### src/rtl/ddr5_pwrgd_pkg.sv
// Shared types and constants for the multi-channel DDR5 PWRGD_FAIL controller.
// Holds channel FSM states, fault cause codes and a channel-index width helper.
package ddr5_pwrgd_pkg;

  typedef enum logic [2:0] {
    ST_IDLE  = 3'd0,
    ST_PSU   = 3'd1,
    ST_DDRIO = 3'd2,
    ST_LINK  = 3'd3,
    ST_FAULT = 3'd4
  } state_t;

  typedef enum logic [1:0] {
    CAUSE_NONE    = 2'b00,
    CAUSE_DDRIO   = 2'b01,
    CAUSE_PGFAIL  = 2'b10,
    CAUSE_TIMEOUT = 2'b11
  } cause_t;

  localparam logic LOW  = 1'b0;
  localparam logic HIGH = 1'b1;

  function automatic int chWidth(input int n);
    return (n > 1) ? $clog2(n) : 1;
  endfunction

endpackage

### src/rtl/ddr5_pwrgd_ch.sv
// One PWRGD_FAIL channel: pin synchroniser, debounce filter, power-good FSM,
// link timeout and cause register.
// Ports: iClk/iRst; psOk, ddrio, pin in; oe, dramOk, pfOut, memFlt,
// cause, faultEntry out.
module ddr5_pwrgd_ch
  import ddr5_pwrgd_pkg::*;
#(
  parameter int FILT_CYCLES    = 4,
  parameter int LINK_TO_CYCLES = 2000,
  parameter int FAULT_STICKY   = 1
) (
  input  logic       iClk,
  input  logic       iRst,
  input  logic       psOk,
  input  logic       ddrio,
  input  logic       pin,
  output logic       oe,
  output logic       dramOk,
  output logic       pfOut,
  output logic       memFlt,
  output logic [1:0] cause,
  output logic       faultEntry
);

  localparam int FW = $clog2(FILT_CYCLES + 1);
  localparam int TW =
    (LINK_TO_CYCLES > 0) ? $clog2(LINK_TO_CYCLES + 1) : 1;
  localparam logic [FW-1:0] FILT_LAST = FW'(FILT_CYCLES - 1);
  localparam logic [TW-1:0] TO_LAST =
    TW'((LINK_TO_CYCLES > 0) ? LINK_TO_CYCLES - 1 : 0);

  logic          s1, s2, pf;
  logic [FW-1:0] fCnt;
  logic [TW-1:0] toCnt;
  logic          toHit;
  state_t        st, stNext;
  cause_t        causeR, causeNext;

  always_ff @(posedge iClk or posedge iRst) begin
    if (iRst) begin
      s1   <= LOW;
      s2   <= LOW;
      pf   <= LOW;
      fCnt <= '0;
    end else begin
      s1 <= pin;
      s2 <= s1;
      if (s2 == pf) begin
        fCnt <= '0;
      end else if (fCnt == FILT_LAST) begin
        pf   <= s2;
        fCnt <= '0;
      end else begin
        fCnt <= fCnt + 1'b1;
      end
    end
  end

  // Counter restarts whenever the channel is outside ST_DDRIO, so every
  // entry begins a fresh link-up window.
  assign toHit = (LINK_TO_CYCLES > 0) && (toCnt == TO_LAST);

  always_ff @(posedge iClk or posedge iRst) begin
    if (iRst) begin
      toCnt <= '0;
    end else if (st == ST_DDRIO) begin
      toCnt <= toCnt + 1'b1;
    end else begin
      toCnt <= '0;
    end
  end

  always_comb begin
    stNext    = st;
    causeNext = causeR;
    unique case (st)
      ST_IDLE: begin
        if (psOk) stNext = ST_PSU;
      end
      ST_PSU: begin
        if (!psOk)      stNext = ST_IDLE;
        else if (ddrio) stNext = ST_DDRIO;
      end
      ST_DDRIO: begin
        if (!psOk) begin
          stNext = ST_IDLE;
        end else if (ddrio && pf) begin
          stNext = ST_LINK;
        end else if (!ddrio) begin
          stNext = ST_PSU;
        end else if (toHit) begin
          stNext    = ST_FAULT;
          causeNext = CAUSE_TIMEOUT;
        end
      end
      ST_LINK: begin
        if (!psOk) begin
          stNext = ST_IDLE;
        end else if (!ddrio) begin
          stNext    = ST_FAULT;
          causeNext = CAUSE_DDRIO;
        end else if (!pf) begin
          stNext    = ST_FAULT;
          causeNext = CAUSE_PGFAIL;
        end
      end
      ST_FAULT: begin
        if (FAULT_STICKY == 0 && !psOk) begin
          stNext    = ST_IDLE;
          causeNext = CAUSE_NONE;
        end
      end
      default: begin
        stNext    = ST_IDLE;
        causeNext = CAUSE_NONE;
      end
    endcase
  end

  always_ff @(posedge iClk or posedge iRst) begin
    if (iRst) begin
      st     <= ST_IDLE;
      causeR <= CAUSE_NONE;
      dramOk <= LOW;
    end else begin
      st     <= stNext;
      causeR <= causeNext;
      // Held only while staying in LINK, so it drops on the same edge
      // the channel leaves.
      dramOk <= (st == ST_LINK) && (stNext == ST_LINK);
    end
  end

  assign oe         = (st != ST_DDRIO) && (st != ST_LINK);
  assign memFlt     = (st == ST_FAULT);
  assign cause      = causeR;
  assign pfOut      = pf;
  assign faultEntry = (st != ST_FAULT) && (stNext == ST_FAULT);

endmodule

### src/rtl/ddr5_pwrgd_multi_ch.sv
// Multi-channel DDR5 PWRGD_FAIL controller: per-channel FSMs, ADR pin gate,
// interposer bypass and first-fault capture.
// Ports: iClk/iRst, PSU/DDRIO/MC/ADR/pin inputs; per-channel OE, DRAM OK,
// DIMM reset, fault flag, cause, plus first-fault valid/index.
module ddr5_pwrgd_multi_ch
  import ddr5_pwrgd_pkg::*;
#(
  parameter int NUM_CH         = 8,
  parameter int FILT_CYCLES    = 4,
  parameter int LINK_TO_CYCLES = 2000,
  parameter int FAULT_STICKY   = 1
) (
  input  logic                          iClk,
  input  logic                          iRst,
  input  logic                          iFM_INTR_PRSNT,
  input  logic                          iINTR_SKU,
  input  logic                          iPWRGD_PS_PWROK,
  input  logic [NUM_CH-1:0]             iPWRGD_DRAMPWRGD_DDRIO,
  input  logic [NUM_CH-1:0]             iMC_RST_N,
  input  logic                          iADR_LOGIC,
  input  logic [NUM_CH-1:0]             iPWRGD_FAIL_CH,
  output logic [NUM_CH-1:0]             oPWRGD_FAIL_OE,
  output logic [NUM_CH-1:0]             oPWRGD_DRAMPWRGD_OK,
  output logic [NUM_CH-1:0]             oFPGA_DIMM_RST_N,
  output logic [NUM_CH-1:0]             oDIMM_MEM_FLT,
  output logic [2*NUM_CH-1:0]           oFLT_CAUSE,
  output logic                          oFIRST_FLT_VALID,
  output logic [chWidth(NUM_CH)-1:0]    oFIRST_FLT_CH
);

  localparam int CHW = chWidth(NUM_CH);

  logic [NUM_CH-1:0] oeFsm, okReg, pf, fEntry;
  logic [CHW-1:0]    entryCh;
  logic              bypass;

  for (genvar i = 0; i < NUM_CH; i++) begin : gCh
    ddr5_pwrgd_ch #(
      .FILT_CYCLES   (FILT_CYCLES),
      .LINK_TO_CYCLES(LINK_TO_CYCLES),
      .FAULT_STICKY  (FAULT_STICKY)
    ) uCh (
      .iClk      (iClk),
      .iRst      (iRst),
      .psOk      (iPWRGD_PS_PWROK),
      .ddrio     (iPWRGD_DRAMPWRGD_DDRIO[i]),
      .pin       (iPWRGD_FAIL_CH[i]),
      .oe        (oeFsm[i]),
      .dramOk    (okReg[i]),
      .pfOut     (pf[i]),
      .memFlt    (oDIMM_MEM_FLT[i]),
      .cause     (oFLT_CAUSE[2*i +: 2]),
      .faultEntry(fEntry[i])
    );
  end

  // Bypass paths are gated by reset so reset always wins on the pins.
  assign bypass = iFM_INTR_PRSNT & iINTR_SKU & ~iRst;

  assign oPWRGD_FAIL_OE = oeFsm | {NUM_CH{~iADR_LOGIC}};

  assign oPWRGD_DRAMPWRGD_OK =
    bypass ? iPWRGD_DRAMPWRGD_DDRIO : okReg;

  assign oFPGA_DIMM_RST_N =
    bypass ? iMC_RST_N : (iMC_RST_N & okReg & pf);

  // Scan downward so the lowest simultaneous entry wins.
  always_comb begin
    entryCh = '0;
    for (int i = NUM_CH - 1; i >= 0; i--) begin
      if (fEntry[i]) entryCh = CHW'(i);
    end
  end

  always_ff @(posedge iClk or posedge iRst) begin
    if (iRst) begin
      oFIRST_FLT_VALID <= LOW;
      oFIRST_FLT_CH    <= '0;
    end else if (!oFIRST_FLT_VALID && (|fEntry)) begin
      oFIRST_FLT_VALID <= HIGH;
      oFIRST_FLT_CH    <= entryCh;
    end else if (FAULT_STICKY == 0 && !iPWRGD_PS_PWROK) begin
      oFIRST_FLT_VALID <= LOW;
      oFIRST_FLT_CH    <= '0;
    end
  end

endmodule

### config.mk
export PLATFORM = asap7
export DESIGN_NAME = ddr5_pwrgd_multi_ch
export DESIGN_NICKNAME = d
export VERILOG_FILES = /design/src/rtl/ddr5_pwrgd_pkg.sv /design/src/rtl/ddr5_pwrgd_ch.sv /design/src/rtl/ddr5_pwrgd_multi_ch.sv
export SDC_FILE = /design/constraint.sdc
export NUM_CORES = 1
export LEC_CHECK = 0
export ABC_AREA = 1
export BUFFER_PORTS_ARGS = -buffer_cell BUFx2_ASAP7_75t_R
export CAP_MARGIN = 25
export CORE_MARGIN = 1.2
export CORE_UTILIZATION = 40
export CORNER = BC
export CTS_CLUSTER_SIZE = 40
export DETAILED_ROUTE_END_ITERATION = 12
export REMOVE_ABC_BUFFERS = 1
export SLEW_MARGIN = 20
export SYNTH_ARGS = -nofsm -noshare
export SYNTH_HDL_FRONTEND = slang
export SYNTH_SLANG_ARGS = --single-unit
### constraint.sdc
# times in ps, capacitances in fF
create_clock -name iClk -period 2820 [get_ports iClk]
set_input_delay 564 -clock iClk [delete_from_list [all_inputs] [get_ports iClk]]
set_output_delay 564 -clock iClk [all_outputs]
set_load 1 [all_outputs]
==> results by group, run 1 <==
Global routing
  • M2 usage: 17.1%
  • M3 Usage GRT: 13.6%
  • Most Used Layer, Global Route: M2
  • Grt total ovfl: 0
  • GR Util M4: 2.12%
  • Vias in the first global route: 8,842
  • Global-route wire length before repair: 4240 um
  • Tot GR Track Use: 6.99%
  • Largest net degree at the start of global routing: 123

Cells and area
  • Commonest non-fill, non-tap cells in the layout: INVx1 (206), DFFASRHQNx1 (188), TIEHIx1 (188), NOR2x1 (114), AND3x1 (108)
  • Leading cell type in the layout, fill and taps excluded: INVx1
  • Final Net Count: 1,386
  • Area grow syn2layout: 15.4%
  • Share of layout cells above drive strength 1: 23.0%
  • Post-Layout Inst Area: 169 sq um
  • Final Non-Filler Cells: 1,509
  • N_diodes: 0
  • Post-Route Utilization: 46.9%

STA
  • Max_slew headroom: 36.8%
  • Clock Skew: 4.89 ps
  • Final hold violations: 0
  • Tmin final: 1322 ps
  • Final Cycle Share: 46.9%
  • Slew Viols, Final: 0
  • Hold slack: 29.0 ps
  • Fmax: 757 MHz
  • Tightest Pin Transition: 202 ps
  • # setup viols final: 0
  • Fin Setup TNS: 0 ps
  • Unrepaired setup endpoints after global routing: false

Route
  • Antenna viol nets, final: 0
  • DR iter-0 viols: 274
  • Detailed Route WL: 2630 um
  • M4 routed WL: 182 um
  • Via Count: 9,720
  • DRC: 0
  • M3 routed WL: 1250 um
  • Avg WL per Cell: 1.74 um
  • Vias per cell: 6.44
  • First-pass DRT Iterations: 3
  • Routed M2 length: 1140 um

Floorplanning
  • Core box area: 360 sq um
  • Die Ht: 21.5 um
  • Die width: 21.5 um
  • Die area: 464 sq um
  • Initial Utilization: 40.7%
  • Num rows: 70
  • Top-level port count: 82

Synth
  • Post-Syn Instances: 1,085
  • Compound-Gate Fraction of Synth Area: 15.7%
  • Syn Area/Cell: 0.135 sq um
  • Yosys top cell area share: 48.6%
  • Simple-gate share of the synthesized area: 27.0%
  • Synth warn: 1
  • Leading area contributor after synthesis: DFFASRHQNx1
  • Cell variety after synth: 35
  • Post-synthesis cell area: 147 sq um
  • Post-synthesis adder-cell area fraction: 0%
  • FFs w/ async S/R, synth: 100%
  • Area contributors post-synth: DFFASRHQNx1 (49%), NOR2x1 (6.8%), AND3x1 (6.4%)
  • Xor and xnor area share after synthesis: 1.20%
  • Seq/Total Area, Yosys: 48.6%
  • Register bit total from synthesis: 188
  • Largest family of logic cells by synthesized area: simple AND/OR/NAND/NOR gates
  • Most used DFF post-synth: DFFASRHQNx1

Critical path
  • CP Launch Type: input pin
  • WP data required: 2256 ps
  • CP max-delay cell: NAND3x1
  • Crit-path cells: BUFx2 -> INVx3 -> NAND3x1 -> NOR2x1 -> AO21x1 -> BUFx2
  • CP dominant cell by count: BUFx2
  • WS Path Type: in -> out
  • CP endpoint kind: output pin
  • Slowest Stage Delay on Critical Path: 96 ps
  • CP arrival: 758 ps
  • Crit path max fanout: 24

Status
  • Outcome: finished, final reports clean

Min path
  • Worst Hold Class: reg -> reg

CTS
  • Num CTS Buffers: 17
  • TritonCTS clock tree: done
  • Worst-Skew Late Latency: 65 ps
  • Cts-stage hold buffer count: 0
  • Deepest clock path buffer count: 2
  • Cts repair resizes: 0
  • Clock transition at path regs: 14 ps
  • H-Tree Depth: 4
  • Clock Sinks: 188
  • Post-CTS Setup Repair Bufs: 0
  • CTS root buffer: BUFx4

Placed design
  • Placed Instances: 1,476
  • GPL Wtd Cong: 0.554
  • Input/output buffers: 81
  • Hpwl dp: 1900 um
  • Placed cell area: 164 sq um

Run
  • Max_cap viols: 0

Pwr
  • Max VDD drop: 589 uV
  • P_leak: 0.0800 uW
  • PD cells: 1610 nW/um^2
==> flip-flops by register name, summed over array words and instances, names as in the netlist <==
| register | count |
|---|---|
| gCh.uCh.fCnt | 24 |
| oFIRST_FLT_CH | 3 |
| gCh.uCh.pfOut | 8 |
| oFIRST_FLT_VALID | 1 |
| gCh.uCh.st | 24 |
| gCh.uCh.toCnt | 88 |
| gCh.uCh.s2 | 8 |
| gCh.uCh.cause | 16 |
| gCh.uCh.dramOk | 8 |
| gCh.uCh.s1 | 8 |
==> synth_stat cells, types with 2 or more instances <==
master       count
NAND2x1         95
AND2x2          56
NAND2x2          8
OA211x2         15
OR3x1            3
DFFASRHQNx1    188
NOR2x1         114
AND3x1         108
INVx1          207
AND4x1           6
NOR2x2           8
AO22x1           2
OR4x1            7
AO21x1          73
INVx2            6
XOR2x2           3
OA21x2          79
OAI21x1         16
AO221x1          3
NAND3x1          9
AOI21x1         29
OR2x2           11
BUFx2           18
XNOR2x2          8
NOR3x1           2
INVx3            2
==> final timing paths <==
kind | startpoint | end | slack [ps] | cells past startpoint
max | iRst | oPWRGD_DRAMPWRGD_OK[7] | 1498 | 6
min | gCh[4].uCh.s1 | gCh[4].uCh.s2 | 29 | 1
max reg2reg | gCh[5].uCh.st[2] | oFIRST_FLT_CH[1] | 2561 | 11
min reg2reg | gCh[4].uCh.s1 | gCh[4].uCh.s2 | 29 | 1
max in group asynchronous | iRst | gCh[7].uCh.dramOk | 2176 | 4
min in group asynchronous | iRst | gCh[5].uCh.cause[0] | 507 | 2
==> cell type report <==
| type | instances | area [sq um] |
|---|---|---|
| timing repair buffer | 84 | 6.46 |
| inverter | 215 | 9.58 |
| tie | 188 | 8.22 |
| clock buffer | 22 | 4.32 |
| multi-input combinational | 662 | 64.3 |
| fill | 1884 | 191 |
| sequential | 188 | 71.3 |
| tap | 140 | 4.08 |
| clock inverter | 10 | 0.933 |
==> cells by family after synthesis <==
kind of cell	after synthesis
xor gates and xnor gates	11
buffers and inverters	234
AOI/OAI and AO/OA	222
and+or+nand+nor	429
DFF	188
other	1
==> per-stage QoR <==
stage,total power (uW),setup slack (ps)
floorplan,175,1022
global placement,190,1440
detailed placement,191,1436
CTS,275,1436
global route,284,1487
finish,273,1498
==> power by group <==
group / internal [uW] / switching (uW) / total [uW]
registers: 87.5 / 15.7 / 103
clock network: 45.0 / 39.4 / 84.3
logic: 41.4 / 43.8 / 85.2
==> routing by layer <==
layer | part of all wire, % | vias to the layer above
M4 | 6.9 | 54
M6 | 0 | 0
M3 | 48 | 367
M2 | 43 | 5510
M5 | 2.2 | 0
M7 | 0 | -
M1 | - | 3789
==> worst max-delay path: cells and delay by family <==
family | cells | cell delay, ps
and+or+nand+nor | 2 | 116
AOI/OAI and AO/OA | 1 | 20
buffers and inverters | 3 | 46
Note: power is estimated with default switching activity, not from simulation.
==> run 2: changes to the inputs <==
--- a/config.mk
+++ b/config.mk
@@ -5,7 +5,7 @@
 export SDC_FILE = /design/constraint.sdc
 export NUM_CORES = 1
 export LEC_CHECK = 0
-export ABC_AREA = 1
+export ABC_AREA = 0
 export BUFFER_PORTS_ARGS = -buffer_cell BUFx2_ASAP7_75t_R
 export CAP_MARGIN = 25
 export CORE_MARGIN = 1.2
==> constraint.sdc (replaced) <==
# times in ps, capacitances in fF
create_clock -name iClk -period 1184 [get_ports iClk]
set_input_delay 236.8 -clock iClk [delete_from_list [all_inputs] [get_ports iClk]]
set_output_delay 236.8 -clock iClk [all_outputs]
set_load 1 [all_outputs]
==> results by group, run 2 <==
STA
  • # setup viols final: 0 (unchanged)
  • Fmax: 1430 MHz
  • Tmin final: 699 ps
  • Final hold violations: 0 (unchanged)
  • Unrepaired setup endpoints after global routing: false
  • Final WS setup: 485 ps (-1013 ps)
  • Fin Setup TNS: 0 ps (unchanged)
  • Max_slew headroom: -56.7% (-93 points)
  • Slew Viols, Final: 94 (+94)
  • Final Cycle Share: 59.0%
  • Clock Skew: 5.06 ps (+0.168 ps)
  • Tightest Pin Transition: 501 ps (+299 ps)

Synth
  • Seq/Total Area, Yosys: 51.2% (+2.6 points)
  • Largest family of logic cells by synthesized area: simple AND/OR/NAND/NOR gates
  • Yosys top cell area share: 51.2% (+2.6 points)
  • Post-synthesis adder-cell area fraction: 0% (unchanged)
  • Count leader, synth: DFFASRHQNx1
  • Register bit total from synthesis: 188 (unchanged)
  • Synth cell count leaders: DFFASRHQNx1 (188), INVx1 (97), NAND2x1 (84), AND3x1 (75), AND2x2 (64)
  • Xor and xnor area share after synthesis: 4.84% (+3.6 points)
  • Most used DFF post-synth: DFFASRHQNx1
  • FFs w/ async S/R, synth: 100% (unchanged)
  • Simple-gate share of the synthesized area: 25.7% (-1.2 points)
  • Cell variety after synth: 31 (-11%)
  • Leading area contributor after synthesis: DFFASRHQNx1
  • Synth warn: 1 (unchanged)
  • Post-synthesis cell area: 139 sq um (-5.1%)
  • Area contributors post-synth: DFFASRHQNx1 (51%), NAND2x1 (5.3%), AND3x1 (4.7%)
  • Compound-Gate Fraction of Synth Area: 12.4% (-3.3 points)
  • Syn Area/Cell: 0.149 sq um (+10%)
  • Post-Syn Instances: 934 (-14%)

Global routing
  • Largest net degree at the start of global routing: 130 (+5.7%)
  • Global-route wire length before repair: 3940 um (-6.9%)
  • Tot GR Track Use: 6.85% (-0.13 points)
  • Vias in the first global route: 8,100 (-8.4%)
  • Grt total ovfl: 0 (unchanged)

Cells and area
  • Final Net Count: 1,203 (-13%)
  • Max reg flops: 88 (unchanged)
  • N_diodes: 0 (unchanged)
  • Biggest register: gCh.uCh.toCnt
  • Area grow syn2layout: 14.2%
  • Share of layout cells above drive strength 1: 26.2% (+3.2 points)
  • Commonest non-fill, non-tap cells in the layout: DFFASRHQNx1 (188), TIEHIx1 (188), INVx1 (96), NAND2x1 (84), BUFx2 (81)
  • Top flop regs: gCh.uCh.toCnt: 88 flops, gCh.uCh.fCnt: 24 flops, gCh.uCh.st: 24 flops

Critical path
  • CP arrival: 462 ps (-296 ps)
  • CP Launch Type: input pin
  • WS Path Type: in -> out
  • CP endpoint kind: output pin
  • Crit path max fanout: 61 (+150%)
  • R2R Setup Slk: 906 ps (-1655 ps)
  • WP data required: 947 ps (-1309 ps)

Route
  • Avg WL per Cell: 1.85 um (+6.2%)
  • Detailed Route WL: 2450 um (-7.0%)
  • Antenna viol nets, final: 0 (unchanged)
  • Via Count: 8,925 (-8.2%)
  • DRC: 0 (unchanged)
  • Vias per cell: 6.75 (+4.8%)
  • First-pass DRT Iterations: 4 (+1)
  • DR iter-0 viols: 207 (-24%)

CTS
  • H-Tree Depth: 4 (unchanged)
  • Cts repair resizes: 0 (unchanged)
  • Post-CTS Setup Repair Bufs: 0 (unchanged)
  • Deepest clock path buffer count: 2 (unchanged)
  • Cts-stage hold buffer count: 0 (unchanged)
  • CTS root buffer: BUFx4
  • Clock Sinks: 188 (unchanged)
  • Clock transition at path regs: 14 ps (about the same)
  • Worst-Skew Late Latency: 66 ps (about the same)
  • TritonCTS clock tree: done
  • Num CTS Buffers: 17 (unchanged)

Pwr
  • Register share of total power: 42.7% (+4.9 points)
  • Comb pwr share: 20.5% (-11 points)
  • Clk pwr share: 36.8% (+5.9 points)
  • Int Pwr: 338 uW (+94%)
  • Net Switching: 176 uW (+78%)
  • PD cells: 3240 nW/um^2 (+100%)
  • Max VDD drop: 979 uV (+66%)
  • Sw Share: 34.2% (-2.0 points)
  • P_leak: 0.0752 uW (-5.9%)

Floorplanning
  • Initial Utilization: 40.8% (+0.11 points)
  • Die width: 21.0 um (-2.3%)
  • Die area: 443 sq um (-4.5%)
  • Core box area: 341 sq um (-5.3%)
  • Die Ht: 21.0 um (-2.3%)
  • Top-level port count: 82 (unchanged)
  • Num rows: 68 (-2.9%)

Placed design
  • Hpwl dp: 1700 um (-10%)
  • Place WS: 480 ps (-956 ps)
  • Input/output buffers: 81 (unchanged)
  • GPL Wtd Cong: 0.527 (-4.8%)

Status
  • Outcome: finished, violations left
  • Failing checks: slew limit

Min path
  • Worst Hold Class: reg -> reg

Run
  • Max_cap viols: 0 (unchanged)
-- run 2: cell types whose count changed after synthesis, moves of 16 or more --
| cell | previous run | this run |
|---|---|---|
| OR3x1 | 3 | 55 |
| BUFx2 | 18 | 49 |
| OR2x2 | 11 | 27 |
| XOR2x2 | 3 | 37 |
| OR4x1 | 7 | 25 |
| AO21x1 | 73 | 38 |
| INVx1 | 207 | 97 |
| OA21x2 | 79 | 32 |
| NOR2x1 | 114 | 38 |
| AND3x1 | 108 | 75 |
-- run 2: layer usage --
layer / up-vias / global-route usage (%) / wire (um)
M1: 3410 / - / -
M2: 5117 / 16.5 / 1010
M3: 352 / 13.3 / 1200
M4: 46 / 2.43 / 192
M5: 0 / 1.40 / 40
M6: 0 / 0 / 0
M7: - / 0 / 0
-- run 2: path summary, 6_finish.rpt --
kind	depth (start not counted)	start	endpoint
max in group asynchronous	3	iRst	gCh[4].uCh.toCnt[7]
max reg2reg	7	gCh[4].uCh.toCnt[0]	oFIRST_FLT_CH[1]
min reg2reg	1	gCh[0].uCh.s1	gCh[0].uCh.s2
min in group asynchronous	2	iRst	gCh[1].uCh.s2
min	1	gCh[0].uCh.s1	gCh[0].uCh.s2
max	6	iRst	oPWRGD_DRAMPWRGD_OK[7]
-- run 2: power by group through the flow --
stage	sequential (uW)	combinational (uW)	clock, uW
after floorplan	220	87.0	0
after global placement	223	105	0
after detailed placement	224	105	0
after CTS	220	106	194
after global routing	221	111	200
final	219	105	189
-- run 2: kinds of logic after synthesis --
kind of cell / count (synthesis)
simple gates: 397
flops: 188
compound gates: 158
buf+inv: 148
xor+xnor: 42
other cells: 1
-- run 2: per-stage QoR --
step                      power (uW)  hold slack [ps]  cell area, sq um  util (%)  std cells
after global routing             533             30.2               159      46.6       1322
after detailed placement         329             31.4               154      45.1       1290
final                            514             28.3               159      46.6       1322
after floorplan                  307             30.8               144         -       1071
after global placement           328             31.1               154      45.1       1290
after CTS                        519             25.3               159      46.6       1322
-- run 2: layout make-up --
| class | instances | area [sq um] |
|---|---|---|
| Sequential cell | 188 | 71.3 |
| Clock inverter | 14 | 1.53 |
| Clock buffer | 18 | 3.54 |
| Timing Repair Buffer | 83 | 6.14 |
| Multi-Input combinational cell | 597 | 59.8 |
| Inverter | 98 | 4.33 |
| Tie cell | 188 | 8.22 |
| Tap cell | 136 | 3.97 |
| Fill cell | 1781 | 182 |
-- run 2: critical path, stage by stage --
cell and delay (ps):
BUFx2 13, INVx3 45, AND3x1 98, NOR2x1 20, AO21x1 20, BUFx2 15
==> run 3: changes to the inputs <==
==> constraint.sdc (replaced) <==
# times in ps, capacitances in fF
create_clock -name iClk -period 730 [get_ports iClk]
set_input_delay 146 -clock iClk [delete_from_list [all_inputs] [get_ports iClk]]
set_output_delay 146 -clock iClk [all_outputs]
set_load 1 [all_outputs]
==> results by group, run 3 (synthesis results as in run 2) <==
Critical path
  • CP Launch Type: input pin
  • WP data required: 584 ps (-363 ps)
  • CP arrival: 314 ps (-148 ps)
  • WS Path Type: in -> out
  • Crit path max fanout: 24 (-61%)
  • CP endpoint kind: output pin

CTS
  • TritonCTS clock tree: done
  • Cts-stage hold buffer count: 0 (unchanged)
  • Worst-Skew Late Latency: 64 ps (about the same)
  • CTS root buffer: BUFx4
  • Clock Sinks: 188 (unchanged)
  • Deepest clock path buffer count: 2 (unchanged)
  • Num CTS Buffers: 17 (unchanged)
  • Clock transition at path regs: 14 ps (about the same)
  • H-Tree Depth: 4 (unchanged)
  • Cts repair resizes: 0 (unchanged)
  • Post-CTS Setup Repair Bufs: 0 (unchanged)

STA
  • Final hold violations: 0 (unchanged)
  • Unrepaired setup endpoints after global routing: false
  • Tmin final: 460 ps
  • Final Cycle Share: 63.0%
  • Tightest Pin Transition: 251 ps (-250 ps)
  • Fmax: 2180 MHz
  • Max_slew headroom: 21.5% (+78 points)
  • # setup viols final: 0 (unchanged)
  • Clock Skew: 5.19 ps (+0.130 ps)
  • Slew Viols, Final: 0 (-100%)

Cells and area
  • Post-Layout Inst Area: 159 sq um (+0.28%)
  • Biggest register: gCh.uCh.toCnt
  • N_diodes: 0 (unchanged)
  • Top flop regs: gCh.uCh.toCnt: 88 flops, gCh.uCh.fCnt: 24 flops, gCh.uCh.st: 24 flops
  • Final Non-Filler Cells: 1,324 (+0.15%)
  • Post-Route Utilization: 46.7% (+0.13 points)
  • Share of layout cells above drive strength 1: 26.3% (+0.12 points)
  • Area grow syn2layout: 14.5%
  • Final Net Count: 1,205 (+0.17%)
  • Max reg flops: 88 (unchanged)
  • Commonest non-fill, non-tap cells in the layout: DFFASRHQNx1 (188), TIEHIx1 (188), INVx1 (96), BUFx2 (88), NAND2x1 (84)

Status
  • Outcome: finished, final reports clean

Route
  • M3 routed WL: 1190 um (-1.3%)
  • Avg WL per Cell: 1.86 um (+0.75%)
  • Antenna viol nets, final: 0 (unchanged)
  • Via Count: 9,030 (+1.2%)
  • Detailed Route WL: 2470 um (+0.90%)
  • DRC: 0 (unchanged)
  • Vias per cell: 6.82 (+1.0%)
  • Routed M2 length: 1040 um (+2.7%)
  • Highest routed layer: M5
  • M4 routed WL: 189 um (-1.6%)
  • First-pass DRT Iterations: 4 (unchanged)
  • DR iter-0 viols: 313 (+51%)

Global routing
  • Tot GR Track Use: 6.94% (+0.082 points)
  • Grt total ovfl: 0 (unchanged)
  • Global-route wire length before repair: 4020 um (+2.0%)
  • Vias in the first global route: 8,159 (+0.73%)
  • Largest net degree at the start of global routing: 124 (-4.6%)

Pwr
  • Max VDD drop: 2040 uV (+110%)
  • PD cells: 5310 nW/um^2 (+64%)
  • Power Total: 846 uW (+65%)
  • P_leak: 0.0759 uW (+0.86%)

Floorplanning
  • Num rows: 68 (unchanged)
  • Die area: 443 sq um (unchanged)
  • Initial Utilization: 40.8% (unchanged)
  • Die Ht: 21.0 um (unchanged)
  • Die width: 21.0 um (unchanged)
  • Top-level port count: 82 (unchanged)
  • Core box area: 341 sq um (unchanged)

Placed design
  • Hpwl dp: 1740 um (+2.2%)
  • Placed Instances: 1,291 (+0.078%)
  • GPL Wtd Cong: 0.537 (+1.8%)
  • Placed cell area: 154 sq um (about the same)
  • Input/output buffers: 81 (unchanged)

Run
  • Max_cap viols: 0 (unchanged)

Min path
  • Worst Hold Class: reg -> reg
==> run 3: changes by cell type in the layout (fill, tap and decap cells not counted) <==
cell and change:
BUFx2 +7, INVx5 -7, BUFx12 +4, INVx4 -3, BUFx16f +1, BUFx3 +1, BUFx8 -1, CKINVDCx5p33 -1
INVx3 +1
==> run 3: final cells by class <==
type	instances	area, sq um
fill	1794	182
sequential	188	71.3
multi-input combinational	597	59.8
tie	188	8.22
timing repair buffer	85	6.55
clock buffer	28	4.81
inverter	98	4.33
tap	136	3.97
clock inverter	4	0.306
==> run 3: report_power, final <==
group          leakage [uW]  internal [uW]  switching, uW  total, uW
sequential           0.0199            306           49.4        356
clock               0.00464            181            137        318
combinational        0.0513           93.7           78.4        172
==> run 3: metrics by stage <==
step | worst slack [ps] | TNS, ps | hold slack (ps)
2_1_floorplan | -101 | -1589 | 30.8
3_3_place_gp | 270 | 0 | 31.0
3_5_place_dp | 269 | 0 | 31.4
4_1_cts | 269 | 0 | 29.3
5_1_grt | 260 | 0 | 29.5
6_report | 270 | 0 | 27.5
==> run 3: critical path: stages <==
cell and delay [ps]:
BUFx2 13, INVx3 6, AND3x1 88, NOR2x1 19
AO21x1 19, BUFx2 15
==> run 3: path summary, 6_finish.rpt <==
path,start,to,slack [ps],cells after the start
worst max-delay path,iRst,oPWRGD_DRAMPWRGD_OK[0],270,6
worst min-delay path,gCh[3].uCh.s1,gCh[3].uCh.s2,28,1
max in group asynchronous,iRst,gCh[7].uCh.toCnt[5],494,5
worst min register to register,gCh[3].uCh.s1,gCh[3].uCh.s2,28,1
min in group asynchronous,iRst,gCh[1].uCh.s1,106,3
worst max register to register,gCh[4].uCh.toCnt[0],oFIRST_FLT_CH[0],454,7
==> run 3: metal layers <==
layer | vias to the layer above | track usage, %
M2 | 5200 | 17.0
M7 | - | 0
M4 | 49 | 2.44
M6 | 0 | 0
M5 | 0 | 1.58
M3 | 367 | 13.1
M1 | 3414 | -
